<file path="config.mk">
export PLATFORM = ihp-sg13g2
export DESIGN_NAME = program_loader
export DESIGN_NICKNAME = d
export VERILOG_FILES = /design/src/rtl/loader_pkg.sv /design/src/rtl/program_loader.sv
export SDC_FILE = /design/constraint.sdc
export NUM_CORES = 1
export LEC_CHECK = 0
export BUFFER_PORTS_ARGS = -buffer_cell sg13g2_buf_2
export CAP_MARGIN = 0
export CORE_ASPECT_RATIO = 0.6
export CORE_MARGIN = 20
export CORE_UTILIZATION = 25
export CTS_BUF_LIST = sg13g2_buf_2 sg13g2_buf_4 sg13g2_buf_8
export CTS_CLUSTER_SIZE = 7
export DETAILED_ROUTE_END_ITERATION = 16
export GPL_TIMING_DRIVEN = 0
export PLACE_DENSITY_LB_ADDON = 0.25
export SETUP_SLACK_MARGIN = 0.3
export SLEW_MARGIN = 40
export SYNTH_ARGS = -nofsm -noshare
export SYNTH_HDL_FRONTEND = slang
export SYNTH_SLANG_ARGS = --single-unit
export TNS_END_PERCENT = 10
</file>
<file path="constraint.sdc">
create_clock -name clk -period 1.2 [get_ports clk]
set_clock_uncertainty 0.05 [all_clocks]
set_input_delay 0.06 -clock clk [delete_from_list [all_inputs] [get_ports clk]]
set_output_delay 0.06 -clock clk [all_outputs]
set_load 0.01 [all_outputs]
</file>
<file path="src/rtl/loader_pkg.sv">
// rtl/loader_pkg.sv - shared FSM encoding and address stride for the program loader
package loader_pkg;

  typedef enum logic [1:0] {
    ST_IDLE  = 2'd0,
    ST_LOAD  = 2'd1,
    ST_RUN   = 2'd2,
    ST_ERROR = 2'd3
  } state_t;

  // Byte distance between consecutive instruction words in memory
  localparam int unsigned ADDR_STRIDE = 4;

endpackage

</file>
<file path="src/rtl/program_loader.sv">
// rtl/program_loader.sv - streams a program into instruction memory while holding the CPU; optional LOADER_CHECKSUM_EN adds a running word sum
module program_loader
  import loader_pkg::*;
#(
  parameter int          DATA_W    = 32,
  parameter int          DEPTH     = 64,
  parameter logic [31:0] BASE_ADDR = 32'h0
) (
  input  logic                         clk,
  input  logic                         rst,
  input  logic                         start,
  input  logic                         s_valid,
  output logic                         s_ready,
  input  logic [DATA_W-1:0]            s_data,
  input  logic                         s_last,
  output logic                         mem_we,
  output logic [31:0]                  mem_addr,
  output logic [DATA_W-1:0]            mem_wdata,
  output logic                         cpu_initialize,
  output logic                         cpu_rst,
  output logic                         done,
  output logic                         error,
`ifdef LOADER_CHECKSUM_EN
  output logic [DATA_W-1:0]            checksum,
`endif
  output logic [$clog2(DEPTH+1)-1:0]   word_count
);

  localparam int WC_W = $clog2(DEPTH + 1);
  localparam logic [WC_W-1:0] DEPTH_WC = WC_W'(DEPTH);

  state_t state;

  // A beat still fits while fewer than DEPTH words have been taken
  logic in_range;
  assign in_range = (word_count < DEPTH_WC);

  // Load sequencer: state, write-port register stage and CPU hold controls all update together
  always_ff @(posedge clk) begin
    if (!rst) begin
      state          <= ST_IDLE;
      word_count     <= '0;
      done           <= 1'b0;
      error          <= 1'b0;
      mem_we         <= 1'b0;
      mem_addr       <= BASE_ADDR;
      mem_wdata      <= '0;
      s_ready        <= 1'b0;
      cpu_initialize <= 1'b1;
      cpu_rst        <= 1'b1;
`ifdef LOADER_CHECKSUM_EN
      checksum       <= '0;
`endif
    end else begin
      mem_we <= 1'b0;
      case (state)
        // A reload from RUN re-holds the CPU on the same edge that leaves RUN
        ST_IDLE, ST_RUN: begin
          if (start) begin
            state          <= ST_LOAD;
            word_count     <= '0;
            done           <= 1'b0;
            s_ready        <= 1'b1;
            cpu_initialize <= 1'b1;
            cpu_rst        <= 1'b1;
`ifdef LOADER_CHECKSUM_EN
            checksum       <= '0;
`endif
          end
        end
        ST_LOAD: begin
          // s_ready is 1 throughout LOAD, so s_valid alone marks an accepted beat
          if (s_valid) begin
            if (in_range) begin
              mem_we     <= 1'b1;
              mem_addr   <= BASE_ADDR + 32'(word_count) * 32'(ADDR_STRIDE);
              mem_wdata  <= s_data;
              word_count <= word_count + WC_W'(1);
`ifdef LOADER_CHECKSUM_EN
              checksum   <= checksum + s_data;
`endif
              if (s_last) begin
                state          <= ST_RUN;
                done           <= 1'b1;
                s_ready        <= 1'b0;
                cpu_initialize <= 1'b0;
                cpu_rst        <= 1'b0;
              end
            end else begin
              // Overflow: the extra beat is dropped and the CPU stays held until reset
              state   <= ST_ERROR;
              error   <= 1'b1;
              s_ready <= 1'b0;
            end
          end
        end
        ST_ERROR: begin
          state <= ST_ERROR;
        end
        default: begin
          state <= ST_IDLE;
        end
      endcase
    end
  end

endmodule

</file>
==> results.sh, run 1 <==
export IMPL_status="complete, no violations"
export IMPL_yosysTopAreaCell="dfrbpq_1"
export IMPL_first_global_vias=2158
export IMPL_cp_slowest_cell="dfrbpq_2"
export IMPL_netlist_area_um2=4500
export IMPL_fin_crit_ns=1.12
export IMPL_path_buf_inv=3
export IMPL_grtUsageTotal_pct=4.69
export IMPL_numCtsBuffers=9
export IMPL_syn_inst=223
export IMPL_fillCellCount=1078
export IMPL_dpl_hpwl_um=8370
export IMPL_grt_pass1_wl_um=15400
export IMPL_cp_arrival_ns=1.13
export IMPL_path_class="register to register"
export IMPL_die_x_um=213
export IMPL_worstSetupStartpointType="register"
export IMPL_core_um2=17000
export IMPL_final_common_cell="buf_2"
export IMPL_synth_distinct_cells=24
export IMPL_cts_sinks=53
export IMPL_worstReg2RegStart="state[1]"
export IMPL_rsz0062_at_grt="true"
export IMPL_power_frac_clock_pct=27.1
export IMPL_synthTopCellsByArea="dfrbpq_1, mux2_1, and2_1"
export IMPL_cp_required_ns=1.21
export IMPL_hp_start="start"
export IMPL_wl_metal3_um=4900
export IMPL_cts_tree="done"
export IMPL_syn_avg_cell_area_um2=20.2
export IMPL_routed_wirelength_um=10300
export IMPL_drv_fanout=0
export IMPL_timing_critical_path_from="state[1]"
export IMPL_slew_viol_final=0
export IMPL_yosysWarnings=1
export IMPL_clk_path_buf_depth=2
export IMPL_ir_drop_uv=7920
export IMPL_pre_cts_ws_ns=-0.583
export IMPL_setup_tns_ns=0
export IMPL_clk_latency_ns=0.18
export IMPL_initial_core_util_pct=26.5
export IMPL_maxSlewHeadroom_pct=92.8
export IMPL_critical_path_top_delay_family="simple AND/OR/NAND/NOR gates"
export IMPL_switching_share_pct=16.1
export IMPL_combPwrFrac_pct=10.1
export IMPL_viasPerCell=4.36
export IMPL_ys_seq_area_share_pct=57.7
export IMPL_row_count=26
export IMPL_final_cell_mix="buf_2, tiehi, dfrbpq_1"
export IMPL_fp_dieH_um=144
export IMPL_boundaryPins=114
export IMPL_num_nets_final=455
export IMPL_setup_ws_ns=0.0764
export IMPL_sequentialPowerShare_pct=62.8
export IMPL_max_freq_mhz=890
export IMPL_vias=1845
export IMPL_max_cap_viol_count=0
export IMPL_worst_pin_slew_ns=0.181
export IMPL_drc=0
export IMPL_synth_top_cell_area_share_pct=57.7
export IMPL_cts_root_buf="buf_8"
export IMPL_area_growth_pct=45.4
export IMPL_slowest_delay_ns=0.18
export IMPL_clkTransAtPathRegs_ns=0.03
export IMPL_tapCellCount=0
export IMPL_switchingPower_uw=636
export IMPL_grt_overflow=0
export IMPL_synth_seq_cells=53
export IMPL_leakage_uw=0.691
export IMPL_grt_max_degree=9
export IMPL_antenna_found_initial=0
export IMPL_cts_htree_levels=3
export IMPL_path_cells="nand3b_1, buf_2, buf_1, nand2b_1, buf_4, mux2_1, and2_1"
export IMPL_power_density_nw_per_um2=604
export IMPL_place_congestion=0.522
export IMPL_critPathMaxFanout=8
export IMPL_wl_metal2_um=5300
export IMPL_antenna_cells=0
export IMPL_final_hold_viol_count=0
export IMPL_drtPass1Iterations=4
export IMPL_setup_viol=0
export IMPL_wl_per_cell_um=24.2
export IMPL_drt_iter0_markers=78
export IMPL_power_internal_uw=3310
export IMPL_final_core_util_pct=38.5
export IMPL_drive_gt1_share_pct=29.1
export IMPL_die_area_um2=30700
export IMPL_route_metal4_wl_um=50
export IMPL_fin_crit_sh_pct=93.6
export IMPL_ant_nets=0
export IMPL_port_buffers=88
export IMPL_hold_path_class="primary input to register"
export IMPL_end_kind="register"
## worst paths after layout
kind	depth (start not counted)	end	slack (ns)
worst max-delay path	7	mem_addr[7]	0.08
worst min-delay path	3	state[0]	0.07
worst max register to register	7	mem_addr[7]	0.08
worst min register to register	1	mem_addr[8]	0.23
## registers in the layout (all words and copies together), names as in the netlist
| name | cells |
|---|---|
| word_count | 7 |
| state | 2 |
| s_ready | 1 |
| error | 1 |
| done | 1 |
| cpu_rst | 1 |
| mem_addr | 7 |
| mem_wdata | 32 |
| mem_we | 1 |
## synthesized netlist by cell type (all sizes together)
master and instances:
dfrbpq 53, and2 44, mux2 39, buf 37, inv 9, a21oi 7, o21ai 6, a21o 5
nand3 5, a22oi 3, nand2b 3, nor2b 3, nor2 2, and3 1, and4 1, nand2 1
nand3b 1, nand4 1, tiehi 1, tielo 1
## cell type report
cell class / count / area [um^2] / area share, %
clock inverters: 3 / 16.3 / 0.250
clock buffers: 13 / 249 / 3.80
multi-input cells: 122 / 1510 / 23.0
inverters: 9 / 49.0 / 0.749
plain buffers: 37 / 414 / 6.32
repair buffers: 108 / 1140 / 17.5
tie cells: 78 / 566 / 8.65
flip-flops and latches: 53 / 2600 / 39.7
## stage by stage
step                cell area, um^2  power (uW)  std cells  hold slack (ns)
floorplan                      5060        2710        299           0.0818
global placement               5860        2830        387            0.185
detailed placement             5930        2840        397            0.192
CTS                            6500        3990        422           0.0260
global route                   6540        4110        423           0.0550
finish                         6540        3950        423           0.0654
## layer usage
metal | track usage [%] | part of all wire (%)
Metal4 | 0 | 0.49
Metal3 | 8.31 | 48
Metal5 | 0 | 0
Metal2 | 10.7 | 52
## power groups by stage
stage / logic, uW / clock network, uW / registers [uW]
detailed placement: 333 / 0 / 2510
CTS: 390 / 1120 / 2480
global placement: 322 / 0 / 2500
global route: 440 / 1180 / 2480
floorplan: 197 / 0 / 2510
finish: 399 / 1070 / 2480
## kinds of logic (layout without fill, tap and decap cells)
group | count (synthesis) | count (layout) | synth area share [%]
muxes | 39 | 39 | 15.8
DFF | 53 | 53 | 57.7
other | 2 | 78 | 0.323
buffers and inverters | 46 | 170 | 8.71
and+or+nand+nor | 62 | 62 | 12.7
AOI/OAI and AO/OA | 21 | 21 | 4.76
## worst reg2reg max path, stage delays in order (launching register included)
cell,delay (ns)
dfrbpq_2,0.18
nand3b_1,0.15
buf_2,0.12
buf_1,0.08
nand2b_1,0.09
buf_4,0.11
mux2_1,0.14
and2_1,0.09
## timing repair
action / CTS / global route
resized for setup: 24 / 5
hold endpoints to repair: 1 / 0
setup buffers: 8 / 1
hold buffers: 1 / 0
endpoints found under the setup margin: 50 / 52
pin swaps: 5 / 12
No activity file was read; power rests on OpenSTA's default activity.
==> run 2: changes to the inputs <==
--- a/config.mk
+++ b/config.mk
@@ -14,7 +14,6 @@
 export CTS_CLUSTER_SIZE = 7
 export DETAILED_ROUTE_END_ITERATION = 16
 export GPL_TIMING_DRIVEN = 0
-export PLACE_DENSITY_LB_ADDON = 0.25
 export SETUP_SLACK_MARGIN = 0.3
 export SLEW_MARGIN = 40
 export SYNTH_ARGS = -nofsm -noshare
==> run 2 against run 1 <==
Compared with the run above: register-to-register slack got worse by 0.06 ns; flip-flop and latch count stayed put; sequential power about the same; cell count increased by 0.47%; clock power hardly changed; non-clock buffer count increased by 2.
==> results.sh, run 2 (synthesized netlist as in run 1, its figures left out) <==
export IMPL_cts_root_buf="buf_8"
export IMPL_leakage_uw=0.695
export IMPL_clk_path_buf_depth=2
export IMPL_die_area_um2=30700
export IMPL_ant_nets=0
export IMPL_rsz0062_at_grt="true"
export IMPL_route_metal4_wl_um=67
export IMPL_cts_sinks=53
export IMPL_wl_per_cell_um=24.8
export IMPL_fp_dieH_um=144
export IMPL_cp_required_ns=1.21
export IMPL_slew_viol_final=0
export IMPL_status="complete, no violations"
export IMPL_cp_slowest_cell="dfrbpq_2"
export IMPL_place_congestion=0.528
export IMPL_viasPerCell=4.36
export IMPL_grtUsageTotal_pct=4.71
export IMPL_hold_depth=3
export IMPL_clkTransAtPathRegs_ns=0.03
export IMPL_grt_max_degree=9
export IMPL_critPathMaxFanout=8
export IMPL_final_common_cell="buf_2"
export IMPL_core_um2=17000
export IMPL_largest_register="mem_wdata"
export IMPL_placed_cells=397
export IMPL_setup_viol=0
export IMPL_routed_wirelength_um=10500
export IMPL_hp_start="start"
export IMPL_final_cell_mix="buf_2, tiehi, dfrbpq_1"
export IMPL_power_density_nw_per_um2=602
export IMPL_fin_crit_sh_pct=98.9
export IMPL_wl_metal3_um=4620
export IMPL_path_class="register to register"
export IMPL_instances_no_fill=425
export IMPL_die_x_um=213
export IMPL_row_count=26
export IMPL_hold_path_class="primary input to register"
export IMPL_clk_latency_ns=0.18
export IMPL_numCtsBuffers=9
export IMPL_dpl_hpwl_um=8670
export IMPL_worstSetupStartpointType="register"
export IMPL_slowest_delay_ns=0.18
export IMPL_drt_iter0_markers=61
export IMPL_min_to="state[0]"
export IMPL_rr_worst_depth=9
export IMPL_max_cap_viol_count=0
export IMPL_reg2reg_slack_ns=0.01
export IMPL_wl_metal2_um=5840
export IMPL_boundaryPins=114
export IMPL_r2r_end="mem_wdata[9]"
export IMPL_fin_crit_ns=1.19
export IMPL_ir_drop_uv=5590
export IMPL_largest_register_ffs=32
export IMPL_cts_htree_levels=3
export IMPL_worstReg2RegStart="state[1]"
export IMPL_tapCellCount=0
export IMPL_largest_registers="mem_wdata (32), mem_addr (7), word_count (7)"
export IMPL_first_global_vias=2066
export IMPL_cp_arrival_ns=1.20
export IMPL_drv_fanout=0
export IMPL_antenna_cells=0
export IMPL_final_hold_viol_count=0
export IMPL_port_buffers=88
export IMPL_drtPass1Iterations=4
export IMPL_grt_pass1_wl_um=15300
export IMPL_drc=0
export IMPL_num_nets_final=457
export IMPL_vias=1852
export IMPL_area_growth_pct=46.3
export IMPL_path_common_cell="buf_16"
export IMPL_maxSlewHeadroom_pct=92.0
export IMPL_drive_gt1_share_pct=29.6
export IMPL_end_kind="register"
export IMPL_cts_tree="done"
export IMPL_grt_overflow=0
export IMPL_initial_core_util_pct=26.5
export IMPL_path_cells="nand3b_1, buf_2, nor2_2, buf_8, buf_16, buf_16, buf_16, mux2_1, and2_1"
export IMPL_max_freq_mhz=843
export IMPL_worst_pin_slew_ns=0.201
export IMPL_antenna_found_initial=0
export IMPL_timing_hold_ws_ns=0.0534
## run 2: repair_timing
item                                   in CTS  in global routing
hold buffers                                1                  0
pin swaps                                   4                 15
setup endpoints to repair                  50                 52
setup buffers                              10                  1
endpoints found under the hold margin       1                  0
gates resized for setup                    24                 11
## run 2: power by group
part           internal [uW]  switching (uW)  total (uW)
logic                    237             174         412
clock network            623             443        1070
registers               2460            20.6        2480
total                   3320             638        3960
## run 2: cell type report
cell class	instances	area (um^2)
Clock inverter	3	16.3
Buffer	37	401
Clock buffer	13	249
Timing Repair Buffer	110	1190
Tie cell	78	566
Multi-Input combinational cell	122	1510
Sequential cell	53	2600
Fill cell	1051	10400
Inverter	9	49.0
## run 2: critical path: cells and delay by family (launching register included)
kind,cells,cell delay (ns)
AND/OR/NAND/NOR,3,0.27
flip-flops,1,0.18
multiplexers,1,0.16
buffers and inverters,5,0.41
## run 2: stage by stage
stage               power [uW]  TNS, ns  area, um^2  util, %  setup WS (ns)
finish                    3960        0        6580     38.8         0.0131
global route              4090    -1.07        6580     38.8        -0.0579
CTS                       3980        0        6510     38.3         0.0160
detailed placement        2840   -15.62        5930     34.9         -0.575
global placement          2820        0        5860     34.5         0.0482
floorplan                 2710        0        5060        -          0.199
## run 2: layer usage
layer   global-route usage (%)  vias to the layer above  share of wire [%]
Metal1                       -                     1080                  -
Metal5                       0                        -                  0
Metal2                    11.7                      756                 55
Metal3                    7.68                       16                 44
Metal4                       0                        0               0.64
## run 2: how the worst max path moves through the flow
stage	start	to	slack, ns	cells past startpoint
finish	state[1]	mem_wdata[9]	0.01	9
CTS	state[1]	word_count[6]	0.02	7
floorplan	state[0]	mem_wdata[0]	0.20	6
global route	state[1]	mem_wdata[9]	-0.06	9
global placement	state[0]	word_count[6]	0.05	5
detailed placement	state[0]	mem_wdata[9]	-0.57	8
==> run 3: changes to the inputs <==
--- a/config.mk
+++ b/config.mk
@@ -14,6 +14,7 @@
 export CTS_CLUSTER_SIZE = 7
 export DETAILED_ROUTE_END_ITERATION = 16
 export GPL_TIMING_DRIVEN = 0
+export PLACE_DENSITY = 0.54
 export SETUP_SLACK_MARGIN = 0.3
 export SLEW_MARGIN = 40
 export SYNTH_ARGS = -nofsm -noshare
==> run 3 against run 2 <==
Compared with the run above: die area unchanged; cell count increased by 0.47%; largest cell class unchanged; critical path depth stayed put; highest routed layer unchanged; critical path type unchanged; routed wire length is 0.96% higher.
==> results.sh, run 3 (synthesized netlist as in run 1, its figures left out) <==
export IMPL_status="complete, no violations"
export IMPL_r2r_end="mem_wdata[15]"
export IMPL_port_buffers=88
export IMPL_setup_tns_ns=0
export IMPL_slowest_delay_ns=0.17
export IMPL_cts_htree_levels=3
export IMPL_path_buf_inv=5
export IMPL_drv_fanout=0
export IMPL_hold_path_class="primary input to register"
export IMPL_reg2reg_slack_ns=0.03
export IMPL_cts_sinks=53
export IMPL_fp_dieH_um=144
export IMPL_grt_overflow=0
export IMPL_die_area_um2=30700
export IMPL_cts_root_buf="buf_8"
export IMPL_clk_path_buf_depth=2
export IMPL_drive_gt1_share_pct=29.0
export IMPL_die_x_um=213
export IMPL_vias=1872
export IMPL_row_count=26
export IMPL_drt_iter0_markers=47
export IMPL_maxSlewHeadroom_pct=91.3
export IMPL_grt_pass1_wl_um=15300
export IMPL_cts_tree="done"
export IMPL_clk_latency_ns=0.18
export IMPL_leakage_uw=0.689
export IMPL_path_common_cell="buf_16"
export IMPL_worstSetupStartpointType="register"
export IMPL_grtUsageTotal_pct=4.75
export IMPL_boundaryPins=114
export IMPL_rr_worst_depth=9
export IMPL_max_cap_viol_count=0
export IMPL_clkTransAtPathRegs_ns=0.03
export IMPL_drtPass1Iterations=4
export IMPL_routed_wirelength_um=10600
export IMPL_hold_depth=3
export IMPL_antenna_cells=0
export IMPL_min_to="state[0]"
export IMPL_num_nets_final=459
export IMPL_fin_crit_sh_pct=97.3
export IMPL_first_global_vias=2109
export IMPL_wl_per_cell_um=24.9
export IMPL_path_cells="nand3b_1, buf_2, nor2_2, buf_8, buf_16, buf_16, buf_16, mux2_1, and2_1"
export IMPL_largest_register_ffs=32
export IMPL_final_core_util_pct=38.8
export IMPL_final_cell_mix="buf_2, tiehi, dfrbpq_1"
export IMPL_rsz0062_at_grt="true"
export IMPL_fin_crit_ns=1.17
export IMPL_end_kind="register"
export IMPL_viasPerCell=4.38
export IMPL_numCtsBuffers=9
export IMPL_power_density_nw_per_um2=603
export IMPL_path_class="register to register"
export IMPL_cp_slowest_cell="dfrbpq_1"
export IMPL_area_growth_pct=46.4
export IMPL_critical_path_top_delay_family="buffers and inverters"
export IMPL_dpl_hpwl_um=8480
export IMPL_worstReg2RegStart="state[1]"
export IMPL_antenna_found_initial=0
export IMPL_worst_pin_slew_ns=0.218
export IMPL_hp_start="start"
export IMPL_core_um2=17000
export IMPL_final_common_cell="buf_2"
export IMPL_slew_viol_final=0
export IMPL_grt_max_degree=9
export IMPL_final_hold_viol_count=0
export IMPL_critPathMaxFanout=8
export IMPL_largest_register="mem_wdata"
export IMPL_ant_nets=0
export IMPL_drc=0
export IMPL_tapCellCount=0
export IMPL_cp_required_ns=1.22
export IMPL_max_freq_mhz=857
export IMPL_setup_viol=0
export IMPL_initial_core_util_pct=26.5
export IMPL_cp_arrival_ns=1.18
export IMPL_largest_registers="mem_wdata (32), mem_addr (7), word_count (7)"
export IMPL_ir_drop_uv=7740
export IMPL_place_congestion=0.536
-- run 3: changes by cell type in the layout (fill, tap and decap cells not counted), sizes merged --
cell / before / now
buf: 159 / 161
dlygate4sd2: 1 / 0
dlygate4sd3: 0 / 1
-- run 3: per-stage QoR --
stage | total power [uW] | area, um^2 | hold slack (ns) | cells | worst slack (ns)
global route | 4130 | 6590 | 0.0406 | 427 | -0.0314
CTS | 4010 | 6530 | 0.0319 | 424 | 0.0631
detailed placement | 2840 | 5930 | 0.187 | 397 | -0.587
global placement | 2830 | 5860 | 0.183 | 387 | 0.0444
finish | 3970 | 6590 | 0.0494 | 427 | 0.0326
floorplan | 2710 | 5060 | 0.0818 | 299 | 0.199
-- run 3: timing repair --
action                                  in CTS  in global routing
setup buffers                               10                  3
gates resized for setup                     25                  7
hold endpoints to repair                     1                  0
hold buffers                                 1                  0
pin swaps                                    3                 13
endpoints found under the setup margin      50                 51
-- run 3: how the worst max path moves through the flow --
| stage | from | to | slack (ns) | cells past startpoint |
|---|---|---|---|---|
| 2_1_floorplan | state[0] | mem_wdata[0] | 0.20 | 6 |
| 3_3_place_gp | state[0] | word_count[6] | 0.04 | 5 |
| 3_5_place_dp | state[0] | mem_wdata[7] | -0.59 | 8 |
| 4_1_cts | state[1] | mem_wdata[5] | 0.06 | 8 |
| 5_1_grt | state[0] | mem_wdata[15] | -0.03 | 9 |
| 6_report | state[1] | mem_wdata[15] | 0.03 | 9 |
-- run 3: area by class of cell --
cell class	instances	area, um^2
Clock inverter	3	16.3
Clock buffer	13	249
Timing Repair Buffer	112	1180
Fill cell	1077	10400
Inverter	9	49.0
Tie cell	78	566
Sequential cell	53	2600
Buffer	37	423
Multi-Input combinational cell	122	1510
-- run 3: metal layers --
| layer | global-route usage, % | wire (um) | share of wire [%] | up-vias |
|---|---|---|---|---|
| Metal5 | 0 | 0 | 0 | - |
| Metal4 | 0.0908 | 141 | 1.3 | 0 |
| Metal1 | - | - | - | 1078 |
| Metal3 | 8.50 | 5110 | 48 | 19 |
| Metal2 | 10.7 | 5380 | 51 | 775 |
-- run 3: worst register-to-register path, stage by stage, from the launching register on --
cell and delay [ns]:
dfrbpq_1 0.17, nand3b_1 0.13, buf_2 0.11, nor2_2 0.06
buf_8 0.08, buf_16 0.07, buf_16 0.07, buf_16 0.07
mux2_1 0.16, and2_1 0.08
-- run 3: power by group --
part | total (uW) | switching (uW) | internal, uW
Clock | 1080 | 459 | 623
Combinational | 412 | 174 | 238
Sequential | 2480 | 20.9 | 2460
